File: config.mk
export PLATFORM = asap7
export DESIGN_NAME = fetch_seq
export DESIGN_NICKNAME = d
export VERILOG_FILES = /design/src/rtl/fetch_seq_pkg.sv /design/src/rtl/fetch_seq_wdog.sv /design/src/rtl/fetch_seq.sv
export SDC_FILE = /design/constraint.sdc
export NUM_CORES = 1
export LEC_CHECK = 0
export ABC_AREA = 1
export BUFFER_PORTS_ARGS = -buffer_cell BUFx2_ASAP7_75t_R
export CAP_MARGIN = 10
export CORE_MARGIN = 1
export CORE_UTILIZATION = 50
export CORNER = WC
export DETAILED_ROUTE_END_ITERATION = 12
export PLACE_DENSITY = 0.74
export SYNTH_ARGS = -nofsm -noshare
export SYNTH_HDL_FRONTEND = slang
export SYNTH_SLANG_ARGS = --single-unit
File: constraint.sdc
# times in ps, capacitances in fF
create_clock -name clk -period 695 [get_ports clk]
set_input_delay 139 -clock clk [delete_from_list [all_inputs] [get_ports clk]]
set_output_delay 139 -clock clk [all_outputs]
set_load 0.5 [all_outputs]
File: src/rtl/fetch_seq_pkg.sv
// fetch_seq_pkg: shared state encoding and opcode constants for the
// instruction fetch sequencer.
package fetch_seq_pkg;

  typedef enum logic [2:0] {
    S_IDLE      = 3'd0,
    S_FETCH     = 3'd1,
    S_WAIT      = 3'd2,
    S_IMM_FETCH = 3'd3,
    S_IMM_WAIT  = 3'd4,
    S_EXEC      = 3'd5,
    S_HALTED    = 3'd6
  } state_t;

  // Opcode field lives in the low nibble of every instruction word
  localparam int OPC_LSB = 0;
  localparam int OPC_MSB = 3;

  localparam logic [3:0] OP_MVI  = 4'b0001;
  localparam logic [3:0] OP_HALT = 4'b1111;

endpackage

File: src/rtl/fetch_seq_wdog.sv
// fetch_seq_wdog: cycle counter that raises expire on the MAX_STEPS-th
// enabled cycle after a clear.
module fetch_seq_wdog #(
  parameter int MAX_STEPS = 8
) (
  input  logic clk,
  input  logic rst_n,
  input  logic clear,
  input  logic enable,
  output logic expire
);

  localparam int CW = $clog2(MAX_STEPS + 1);

  logic [CW-1:0] count;

  // Count enabled cycles since the last clear, saturating at the limit
  always_ff @(posedge clk or negedge rst_n) begin
    if (!rst_n) begin
      count <= '0;
    end else if (clear) begin
      count <= '0;
    end else if (enable && !expire) begin
      count <= count + 1'b1;
    end
  end

  assign expire = enable && (count == CW'(MAX_STEPS - 1));

endmodule

File: src/rtl/fetch_seq.sv
// fetch_seq: instruction fetch sequencer between a synchronous instruction
// memory and the multi-cycle processor (DIN/Run/Done handshake).
// Optional EXEC watchdog: define FETCH_SEQ_WATCHDOG_EN.
module fetch_seq
  import fetch_seq_pkg::*;
#(
  parameter int ADDR_W     = 8,
  parameter int DATA_W     = 16,
  parameter int START_ADDR = 0,
  parameter int MAX_STEPS  = 8
) (
  input  logic              clk,
  input  logic              rst_n,
  input  logic              go,
  input  logic              halt,
  output logic [ADDR_W-1:0] mem_addr,
  output logic              mem_rd_en,
  input  logic [DATA_W-1:0] mem_data,
  output logic [DATA_W-1:0] din,
  output logic              run,
  input  logic              done,
  output logic [ADDR_W-1:0] pc,
  output logic              busy,
  output logic              fault
);

  localparam logic [ADDR_W-1:0] START_PC = ADDR_W'(START_ADDR);

  state_t            state;
  logic [DATA_W-1:0] ir;
  logic [DATA_W-1:0] imm;
  logic              first_exec;
  logic              halt_req;
  logic              wdog_expire;
  logic [3:0]        mem_op;
  logic [3:0]        ir_op;

  assign mem_op = mem_data[OPC_MSB:OPC_LSB];
  assign ir_op  = ir[OPC_MSB:OPC_LSB];

`ifdef FETCH_SEQ_WATCHDOG_EN
  logic fault_q;

  fetch_seq_wdog #(
    .MAX_STEPS(MAX_STEPS)
  ) u_wdog (
    .clk   (clk),
    .rst_n (rst_n),
    .clear (state != S_EXEC),
    .enable(state == S_EXEC),
    .expire(wdog_expire)
  );

  // Sticky fault: set on a watchdog timeout, cleared when Go resumes from HALTED
  always_ff @(posedge clk or negedge rst_n) begin
    if (!rst_n) begin
      fault_q <= 1'b0;
    end else if (state == S_EXEC && !done && wdog_expire) begin
      fault_q <= 1'b1;
    end else if (state == S_HALTED && go) begin
      fault_q <= 1'b0;
    end
  end

  assign fault = fault_q;
`else
  assign wdog_expire = 1'b0;
  assign fault       = 1'b0;
`endif

  // Main sequencer: walks fetch, optional immediate fetch and execute, owns PC
  always_ff @(posedge clk or negedge rst_n) begin
    if (!rst_n) begin
      state      <= S_IDLE;
      pc         <= START_PC;
      ir         <= '0;
      imm        <= '0;
      first_exec <= 1'b0;
      halt_req   <= 1'b0;
    end else begin
      if (halt && state != S_IDLE && state != S_HALTED) begin
        halt_req <= 1'b1;
      end
      case (state)
        S_IDLE: begin
          if (go) state <= S_FETCH;
        end
        S_FETCH: begin
          state <= S_WAIT;
        end
        S_WAIT: begin
          ir <= mem_data;
          pc <= pc + 1'b1;
          if (mem_op == OP_HALT) begin
            state    <= S_HALTED;
            halt_req <= 1'b0;
          end else if (mem_op == OP_MVI) begin
            state <= S_IMM_FETCH;
          end else begin
            state      <= S_EXEC;
            first_exec <= 1'b1;
          end
        end
        S_IMM_FETCH: begin
          state <= S_IMM_WAIT;
        end
        S_IMM_WAIT: begin
          imm        <= mem_data;
          pc         <= pc + 1'b1;
          state      <= S_EXEC;
          first_exec <= 1'b1;
        end
        S_EXEC: begin
          first_exec <= 1'b0;
          if (done) begin
            if (halt || halt_req) begin
              state    <= S_HALTED;
              halt_req <= 1'b0;
            end else begin
              state <= S_FETCH;
            end
          end else if (wdog_expire) begin
            state    <= S_HALTED;
            halt_req <= 1'b0;
          end
        end
        S_HALTED: begin
          if (go) state <= S_FETCH;
        end
        default: begin
          state <= S_IDLE;
        end
      endcase
    end
  end

  assign mem_rd_en = (state == S_FETCH) || (state == S_IMM_FETCH);
  assign mem_addr  = pc;
  assign run       = (state == S_EXEC);
  assign busy      = (state != S_IDLE) && (state != S_HALTED);
  assign din       = (state != S_EXEC)                  ? '0 :
                     (first_exec || ir_op != OP_MVI)    ? ir : imm;

endmodule

==> results of run 1 <==
==> registers in the layout, indices dropped and copies added, names as in the netlist <==
register	cells
mem_addr	8
state	3
first_exec	1
halt_req	1
imm	16
ir	16
==> metrics by stage <==
| stage | hold slack [ps] | cell area, um2 | utilization |
|---|---|---|---|
| 6_report | 71.9 | 44.6 | 0.617 |
| 5_1_grt | 64.4 | 44.6 | 0.617 |
| 4_1_cts | 69.6 | 44.6 | 0.617 |
| 3_5_place_dp | 84.4 | 44.0 | 0.608 |
| 3_3_place_gp | 83.2 | 44.0 | 0.608 |
| 2_1_floorplan | 80.3 | 39.9 | - |
==> layer usage <==
metal / up-vias / GRT usage / part of all wire
M5: 0 / 0.0270 / 0.050
M4: 40 / 0.0267 / 0.10
M2: 1403 / 0.172 / 0.38
M7: - / 0 / 0
M3: 159 / 0.146 / 0.46
M1: 1002 / - / -
M6: 0 / 0 / 0
==> critical path: stages (launching register included) <==
cell and delay, ps:
DFFASRHQNx1 139, INVx4 37, NAND2x2 39, NOR2x2 42, INVx4 60, AOI21x1 26, OA21x2 35, BUFx2 30
==> placed cells by master, fill, tap and decap left out, types with 2 or more instances in the layout <==
cell type / Yosys / layout
AND2x2: 9 / 9
AND3x1: 14 / 14
AO21x1: 38 / 38
AOI21x1: 22 / 22
BUFx2: 16 / 62
DFFASRHQNx1: 45 / 45
INVx1: 39 / 39
INVx4: 4 / 5
NAND2x1: 9 / 9
NAND2x2: 4 / 4
NOR2x1: 33 / 33
NOR2x2: 3 / 3
OA21x2: 15 / 15
OAI21x1: 8 / 8
OR3x1: 2 / 2
TIEHIx1: 1 / 45
XOR2x2: 5 / 5
==> layout make-up <==
class | count | area [um2]
Clock inverter | 3 | 0.262
Timing Repair Buffer | 57 | 4.16
Inverter | 43 | 2.06
Tap cell | 62 | 1.81
Clock buffer | 5 | 0.365
Tie cell | 46 | 2.01
Multi-Input combinational cell | 168 | 16.9
Fill cell | 419 | 27.7
Sequential cell | 45 | 17.1
==> power by group through the flow <==
stage               clock, uW  combinational [uW]  sequential, uW
CTS                      29.1                 147             121
finish                   28.5                 146             120
floorplan                   0                 131             118
global placement            0                 145             122
global route             30.7                 155             122
detailed placement          0                 147             122
==> kinds of logic after synthesis <==
kind of cell,count (synthesis),synth area share
buffers and inverters,63,0.103
xor gates and xnor gates,6,0.0257
and+or+nand+nor,78,0.195
other,2,0.00230
DFF,45,0.449
AOI/OAI and AO/OA,84,0.225
==> final timing paths <==
path / start / end / slack (ps) / cells past startpoint
worst max-delay path: state[2] / din[12] / 59 / 7
max in group asynchronous: rst_n / ir[13] / 457 / 2
worst min-delay path: mem_data[6] / imm[6] / 72 / 2
worst max register to register: state[2] / mem_addr[6] / 162 / 6
worst min register to register: first_exec / first_exec / 83 / 1
min in group asynchronous: rst_n / imm[10] / 79 / 1
==> metrics.yaml, run 1 <==
clock_network:
  clk_pin_slew_ps: 70
  post-cts-setup-buffer-count: 0
  cts_sinks: 45
  cts_max_level: 2
  holdBufCountCts: 0
  ctsResizeCount: 0
  worstSkewPairLatency_ps: 84
  cts_buffer_depth: 2
  cts_buffers: 5
  cts_tree: "built"
  root_buffer: "BUFx2"
sta:
  setup_viol: 0
  fin_ws_ps: 58.8
  slew_headroom: 0.332
  clock_skew_ps: 9.06
  fin_crit_sh: 0.915
  hold_viol: 0
  max_clock_freq_ghz: 1.57
  rsz0062_at_grt: "no"
  worst_pin_slew_ps: 214
  fin_crit_ps: 636
  drv_slew: 0
  tns_ps: 0
worst_setup_path:
  required_ps: 556
  cp.arrival_ps: 497
  startpoint_type: "register"
  cp_max_fo: 15
  worstSetupPathType: "reg -> out"
  end_kind: "output port"
run_status:
  outcome: "completed"
power:
  p_sw_uw: 120
  p_seq_frac: 0.408
  irDropWorstVdd_mv: 1.85
  power.share.clock: 0.097
  p_leak_uw: 0.433
  p_per_area_nw_per_um2: 6620
  power.total_uw: 295
  p_sw_frac: 0.407
  p_int_uw: 175
  comb_power_share: 0.495
detailed_routing:
  drc_errors: 0
  drtAntennaViolNets: 0
  vias_per_cell: 6.07
  routed_wl_um: 678
  first_pass_iters: 4
  vias: 2604
  wl_m2_um: 258
  dr_wl_m4_um: 71
  wl_per_cell_um: 1.58
  route.m3.wl_um: 314
  drt_first_iter_violations: 29
grt:
  grt_max_degree: 31
  grt_first_pass_wirelength_mm: 1.10
  track_usage: 0.0757
  grt_remaining_overflow: 0
  grt_pass1_vias: 2428
placed_design:
  dp_hpwl_um: 500
  dp.cells: 421
  io_buffer_count: 55
  place.gp.congestion: 0.546
  dp_slack_ps: 167
run:
  maxCapViolCount: 0
yosys:
  synth_common_cells: "DFFASRHQNx1 (45), INVx1 (39), AO21x1 (38), NOR2x1 (33), AOI21x1 (22)"
  synth.most_common_cell: "DFFASRHQNx1"
  yosys_warnings: 1
  synth_cells: 278
  yosys.area.top_type: "DFFASRHQNx1"
  synth-seq-cells: 45
  synth.area.top_cells: "DFFASRHQNx1 (45%), AO21x1 (8.8%), NOR2x1 (7.6%)"
  netlist.area_leader.share: 0.449
  netlist-cell-type-count: 26
  synthFlopType: "DFFASRHQNx1"
  seq_area_frac_synth: 0.449
  syn_area_per_cell_um2: 0.137
  netlist_area_um2: 38.0
  ys_async_sr_fraction: 1.00
cells_and_area:
  n_antenna_cell: 0
  fin_cells: 429
  fin_nets: 387
  areaGrowthSynthToFinish_pct: 17.5
  drive_gt1_frac: 0.289
floorplanning:
  die_w_um: 10.7
  core_area_um2: 72.3
  start_util: 0.525
  pin_count: 57
  dieArea_um2: 115
  die_y_um: 10.7
  std_cell_rows: 31
worst_hold_path:
  hp-class: "in -> reg"
Power figures use the tool's default switching activity.
==> run 2: changes to the inputs <==
ABC_AREA = not set   (was 1)
GPL_TIMING_DRIVEN = 0   (was not set)
PLACE_DENSITY = not set   (was 0.74)
PLACE_DENSITY_LB_ADDON = 0.2   (was not set)
==> run 2 against run 1 <==
Compared with the run above: synthesized area down 5.6%; clock power down 5%; wire length fell by 3.2%; die area down 4.6%; critical path type unchanged; largest power group unchanged; highest routed layer unchanged.
==> metrics.yaml, run 2 <==
run_status:
  outcome: "completed"
run:
  maxCapViolCount: 0  # unchanged
sta:
  fin_crit_sh: 0.947  # +0.0317
  drv_slew: 0  # unchanged
  rsz0062_at_grt: "no"
  max_clock_freq_ghz: 1.52  # -3.3%
  worst_pin_slew_ps: 94.3  # -119 ps
  hold_viol: 0  # unchanged
  slew_headroom: 0.705  # +0.373
  clock_skew_ps: 9.01  # -0.0451 ps
  fin_ws_ps: 36.8  # -22.0 ps
  fin_crit_ps: 658  # +22.0 ps
  setup_viol: 0  # unchanged
  tns_ps: 0  # unchanged
detailed_routing:
  wl_m2_um: 241  # -6.6%
  vias_per_cell: 5.87  # -3.3%
  dr_wl_m4_um: 55  # -23%
  routed_wl_um: 656  # -3.2%
  drt_first_iter_violations: 84  # +190%
  drc_errors: 0  # unchanged
  drtAntennaViolNets: 0  # unchanged
  vias: 2525  # -3.0%
  top_layer_used: "M5"
  wl_per_cell_um: 1.53  # -3.5%
  first_pass_iters: 3  # -1
  route.m3.wl_um: 324  # +3.2%
cells_and_area:
  areaGrowthSynthToFinish_pct: 24.8
  layout_common_cells: "BUFx2 (96), DFFASRHQNx1 (45), TIEHIx1 (45)"
  drive_gt1_frac: 0.370  # +0.0807
  n_antenna_cell: 0  # unchanged
  multi_input_area_um2: 14.7  # -13%
  fin_nets: 388  # +0.26%
  final_common_cell: "BUFx2"
  fin_cells: 430  # +0.23%
  seqCellArea_um2: 17.1  # unchanged
  fill_cells: 431  # +2.9%
worst_setup_path:
  crit_top_cell: "BUFx2"
  startpoint_type: "register"
  cp_num_buf_inv: 5  # +2
  worstSetupPathType: "reg -> out"
  slowest_stage: "DFFASRHQNx1"
  cp_cell_sequence: "INVx1 > OR3x1 > INVx1 > BUFx2 > OA211x2 > BUFx2 > BUFx2"
  cp.arrival_ps: 519  # +22 ps
  end_kind: "output port"
  cp_max_fo: 10  # -5
  required_ps: 556  # about the same
  critPathMaxStageDelay_ps: 106  # -33 ps
  path_delay_family: "buffers and inverters"
yosys:
  synth_common_cells: "DFFASRHQNx1 (45), BUFx2 (33), INVx1 (30), NAND2x1 (28), NOR2x1 (26)"
  netlist_area_um2: 35.8  # -5.6%
  netlist-cell-type-count: 24  # -7.7%
  netlist.area_leader.share: 0.476  # +0.0267
  synth-seq-cells: 45  # unchanged
  synth.most_common_cell: "DFFASRHQNx1"
  yosys.area.top_type: "DFFASRHQNx1"
  syn_area_per_cell_um2: 0.139  # +1.7%
  synth_cells: 258  # -7.2%
  synthFlopType: "DFFASRHQNx1"
  ys_async_sr_fraction: 1.00  # unchanged
  yosys_warnings: 1  # unchanged
  synth.area.top_cells: "DFFASRHQNx1 (48%), NAND2x1 (6.8%), BUFx2 (6.7%)"
  seq_area_frac_synth: 0.476  # +0.0267
placed_design:
  dp_hpwl_um: 488  # -2.4%
  dp_slack_ps: 84.9  # -81.9 ps
  dp.cells: 419  # -0.48%
  place.gp.congestion: 0.537  # -1.6%
  io_buffer_count: 55  # unchanged
clock_network:
  cts_max_level: 2  # unchanged
  cts_tree: "built"
  cts_buffers: 5  # unchanged
  root_buffer: "BUFx2"
  cts_sinks: 45  # unchanged
  cts_buffer_depth: 2  # unchanged
  ctsResizeCount: 0  # unchanged
  worstSkewPairLatency_ps: 82  # about the same
  clk_pin_slew_ps: 61  # -9 ps
floorplanning:
  die_y_um: 10.5  # -2.3%
  dieArea_um2: 110  # -4.6%
  core_area_um2: 70.5  # -2.5%
  pin_count: 57  # unchanged
  die_w_um: 10.5  # -2.3%
  start_util: 0.508  # -0.0167
  std_cell_rows: 31  # unchanged
power:
  power.share.clock: 0.089  # -0.008
  p_sw_frac: 0.376  # -0.0307
  p_per_area_nw_per_um2: 6830  # +3.3%
  p_leak_uw: 0.455  # +5.1%
  p_int_uw: 190  # +8.9%
  irDropWorstVdd_mv: 1.46  # -21%
  p_sw_uw: 115  # -4.3%
  p_seq_frac: 0.392  # -0.016
  power.total_uw: 306  # +3.5%
  comb_power_share: 0.519  # +0.024
grt:
  grt_first_pass_wirelength_mm: 1.08  # -2.2%
  grt_pass1_vias: 2410  # -0.74%
  track_usage: 0.0754  # -0.000212
  grt_remaining_overflow: 0  # unchanged
  grt_max_degree: 46  # +48%
worst_hold_path:
  hp-class: "in -> async"
==> run 2: logic make-up after synthesis <==
group	synth area share
flops	0.476
xor+xnor	0.0370
simple gates	0.189
buf+inv	0.112
compound gates	0.183
other cells	0.00244
==> run 2: what timing repair did <==
action                                  in CTS  in global routing
setup buffers                                1                  0
endpoints found under the setup margin       8                  0
hold buffers                                 0                  0
==> run 2: cell type report <==
cell class | instances | share of cell area
sequential | 45 | 0.381
multi-input combinational | 146 | 0.328
timing repair buffer | 58 | 0.102
buffer | 35 | 0.0603
tie | 46 | 0.0450
tap | 62 | 0.0404
inverter | 30 | 0.0293
clock buffer | 7 | 0.0114
clock inverter | 1 | 0.00196
==> run 2: power by group through the flow <==
stage | sequential (uW) | combinational [uW] | clock (uW)
2_1_floorplan | 120 | 124 | 0
3_3_place_gp | 122 | 155 | 0
3_5_place_dp | 123 | 157 | 0
4_1_cts | 120 | 159 | 27.7
5_1_grt | 122 | 168 | 29.2
6_report | 120 | 158 | 27.2
==> run 2: stage by stage <==
| stage | cell area (um2) | hold slack, ps | util |
|---|---|---|---|
| global placement | 43.6 | 82.3 | 0.618 |
| global route | 44.7 | 42.6 | 0.634 |
| floorplan | 37.8 | 78.9 | - |
| finish | 44.7 | 48.9 | 0.634 |
| CTS | 44.3 | 75.9 | 0.628 |
| detailed placement | 43.6 | 83.6 | 0.618 |
==> run 2: worst register-to-register path, stage delays in order, from the launching register on <==
cell	delay [ps]
DFFASRHQNx1	106
BUFx2	51
XNOR2x1	49
OR5x2	106
OR5x1	86
XNOR2x1	21
==> run 2: routing by layer <==
layer,vias up,global-route usage
M1,985,-
M2,1355,0.161
M3,143,0.156
M4,42,0.0202
M5,0,0.0321
M6,0,0
M7,-,0
==> run 2: worst paths after layout <==
path,end,start,depth (start not counted),slack [ps]
worst max-delay path,din[13],state[1],7,37
worst min-delay path,ir[6],rst_n,1,49
worst max register to register,mem_addr[7],state[1],5,250
worst min register to register,imm[2],imm[2],1,81
max in group asynchronous,imm[11],rst_n,2,548
min in group clk,imm[10],mem_data[10],2,77
==> run 3: changes to the inputs <==
PLACE_DENSITY = 0.86   (was not set)
PLACE_DENSITY_LB_ADDON = not set   (was 0.2)
==> run 3 against run 2 <==
Compared with the run above: die area did not move; cell area grew 0.42%; clock skew down 1.9 ps; worst hold slack improved by 1.4 ps.
==> metrics.yaml, run 3 (synthesis gave the netlist of run 2 again) <==
run_status:
  outcome: "completed"
run:
  maxCapViolCount: 0  # unchanged
worst_setup_path:
  path_delay_family: "buffers and inverters"
  end_kind: "output port"
  critPathMaxStageDelay_ps: 109  # +3 ps
  cp_max_fo: 10  # unchanged
  cp.arrival_ps: 522  # +3 ps
  crit_top_cell: "BUFx2"
  worstSetupPathType: "reg -> out"
  cp_cell_sequence: "INVx1 > OR3x1 > INVx1 > BUFx2 > OA211x2 > BUFx2 > BUFx2"
  startpoint_type: "register"
  required_ps: 556  # about the same
  slowest_stage: "DFFASRHQNx1"
  cp_num_buf_inv: 5  # unchanged
power:
  p_per_area_nw_per_um2: 7000  # +2.5%
  irDropWorstVdd_mv: 2.08  # +43%
  p_sw_frac: 0.370  # -0.00665
  comb_power_share: 0.506  # -0.013
  p_int_uw: 198  # +4.0%
  p_leak_uw: 0.460  # +1.0%
  p_sw_uw: 116  # +1.1%
  p_seq_frac: 0.383  # -0.009
  power.share.clock: 0.111  # +0.022
floorplanning:
  start_util: 0.508  # unchanged
  die_y_um: 10.5  # unchanged
  std_cell_rows: 31  # unchanged
  core_area_um2: 70.5  # unchanged
  die_w_um: 10.5  # unchanged
  pin_count: 57  # unchanged
  dieArea_um2: 110  # unchanged
cells_and_area:
  layout_common_cells: "BUFx2 (95), DFFASRHQNx1 (45), TIEHIx1 (45)"
  fin_util: 0.637  # +0.00269
  final_common_cell: "BUFx2"
  drive_gt1_frac: 0.370  # unchanged
  fill_cells: 390  # -9.5%
  areaGrowthSynthToFinish_pct: 25.3
  multi_input_area_um2: 14.7  # unchanged
  fin_nets: 388  # unchanged
  n_antenna_cell: 0  # unchanged
  seqCellArea_um2: 17.1  # unchanged
clock_network:
  cts_tree: "built"
  root_buffer: "BUFx2"
  clk_pin_slew_ps: 63  # +2 ps
  cts_sinks: 45  # unchanged
  worstSkewPairLatency_ps: 81  # about the same
  cts_buffer_depth: 2  # unchanged
  cts_max_level: 2  # unchanged
  cts_buffers: 5  # unchanged
sta:
  fin_crit_ps: 661  # +2.76 ps
  rsz0062_at_grt: "no"
  max_clock_freq_ghz: 1.51  # -0.42%
  tns_ps: 0  # unchanged
  slew_headroom: 0.687  # -0.0179
  fin_crit_sh: 0.951  # +0.00397
  hold_viol: 0  # unchanged
  worst_pin_slew_ps: 100  # +5.72 ps
  setup_viol: 0  # unchanged
  drv_slew: 0  # unchanged
  clock_skew_ps: 7.14  # -1.87 ps
grt:
  grt_max_degree: 46  # unchanged
  track_usage: 0.0768  # +0.00134
  grt_first_pass_wirelength_mm: 1.10  # +2.2%
  grt_remaining_overflow: 0  # unchanged
  grt_pass1_vias: 2502  # +3.8%
placed_design:
  io_buffer_count: 55  # unchanged
  dp_hpwl_um: 515  # +5.3%
  place.gp.congestion: 0.532  # -0.95%
worst_hold_path:
  hp-class: "in -> async"
detailed_routing:
  vias: 2535  # +0.40%
  drtAntennaViolNets: 0  # unchanged
  vias_per_cell: 5.90  # +0.40%
  first_pass_iters: 3  # unchanged
  routed_wl_um: 679  # +3.5%
  drt_first_iter_violations: 29  # -65%
  wl_per_cell_um: 1.58  # +3.5%
  drc_errors: 0  # unchanged
[run 3: cell types whose count changed in the layout (fill, tap and decap cells not counted), sizes merged]
cell  before  now
BUF      100  101
INV       31   30
[run 3: worst paths after layout]
path / slack, ps / cells after the start / end / startpoint
hold / removal: 50 / 1 / imm[4] / rst_n
min in group clk: 76 / 2 / imm[12] / mem_data[12]
hold reg to reg: 81 / 1 / imm[0] / imm[0]
setup reg to reg: 249 / 5 / mem_addr[5] / state[1]
max in group asynchronous: 548 / 2 / mem_addr[6] / rst_n
setup / recovery: 34 / 7 / din[10] / state[1]
[run 3: power groups by stage]
stage / Combinational (uW) / Sequential [uW] / Clock (uW)
finish: 159 / 120 / 35.0
global route: 168 / 122 / 37.0
CTS: 159 / 120 / 35.0
detailed placement: 157 / 123 / 0
global placement: 154 / 122 / 0
floorplan: 124 / 120 / 0
[run 3: per-layer routing]
layer / wire length, um / up-vias / GRT usage
M1: - / 985 / -
M2: 221 / 1343 / 0.156
M3: 360 / 167 / 0.169
M4: 67 / 40 / 0.0213
M5: 30 / 0 / 0.0272
M6: 0 / 0 / 0
M7: 0 / - / 0
[run 3: what timing repair did]
item,in CTS,in global routing
endpoints found under the setup margin,8,0
setup buffers,1,0
gates resized for setup,0,0
hold buffers,0,0
[run 3: per-stage QoR]
step	power, uW	cells	area [um2]	hold WS, ps	worst slack, ps
after global routing	327	430	44.9	46.7	9.69
after CTS	315	428	44.5	76.7	35.5
after detailed placement	280	419	43.6	83.3	85.4
final	314	430	44.9	50.4	34.1
after floorplan	244	302	37.8	78.9	166
after global placement	277	419	43.6	82.5	85.4
[run 3: final cells by class]
type	instances	area share
repair buffers	58	0.100
tie cells	46	0.0448
plain buffers	35	0.0601
inverters	30	0.0292
well taps	62	0.0403
clock buffers	8	0.0188
multi-input cells	146	0.327
flip-flops and latches	45	0.380
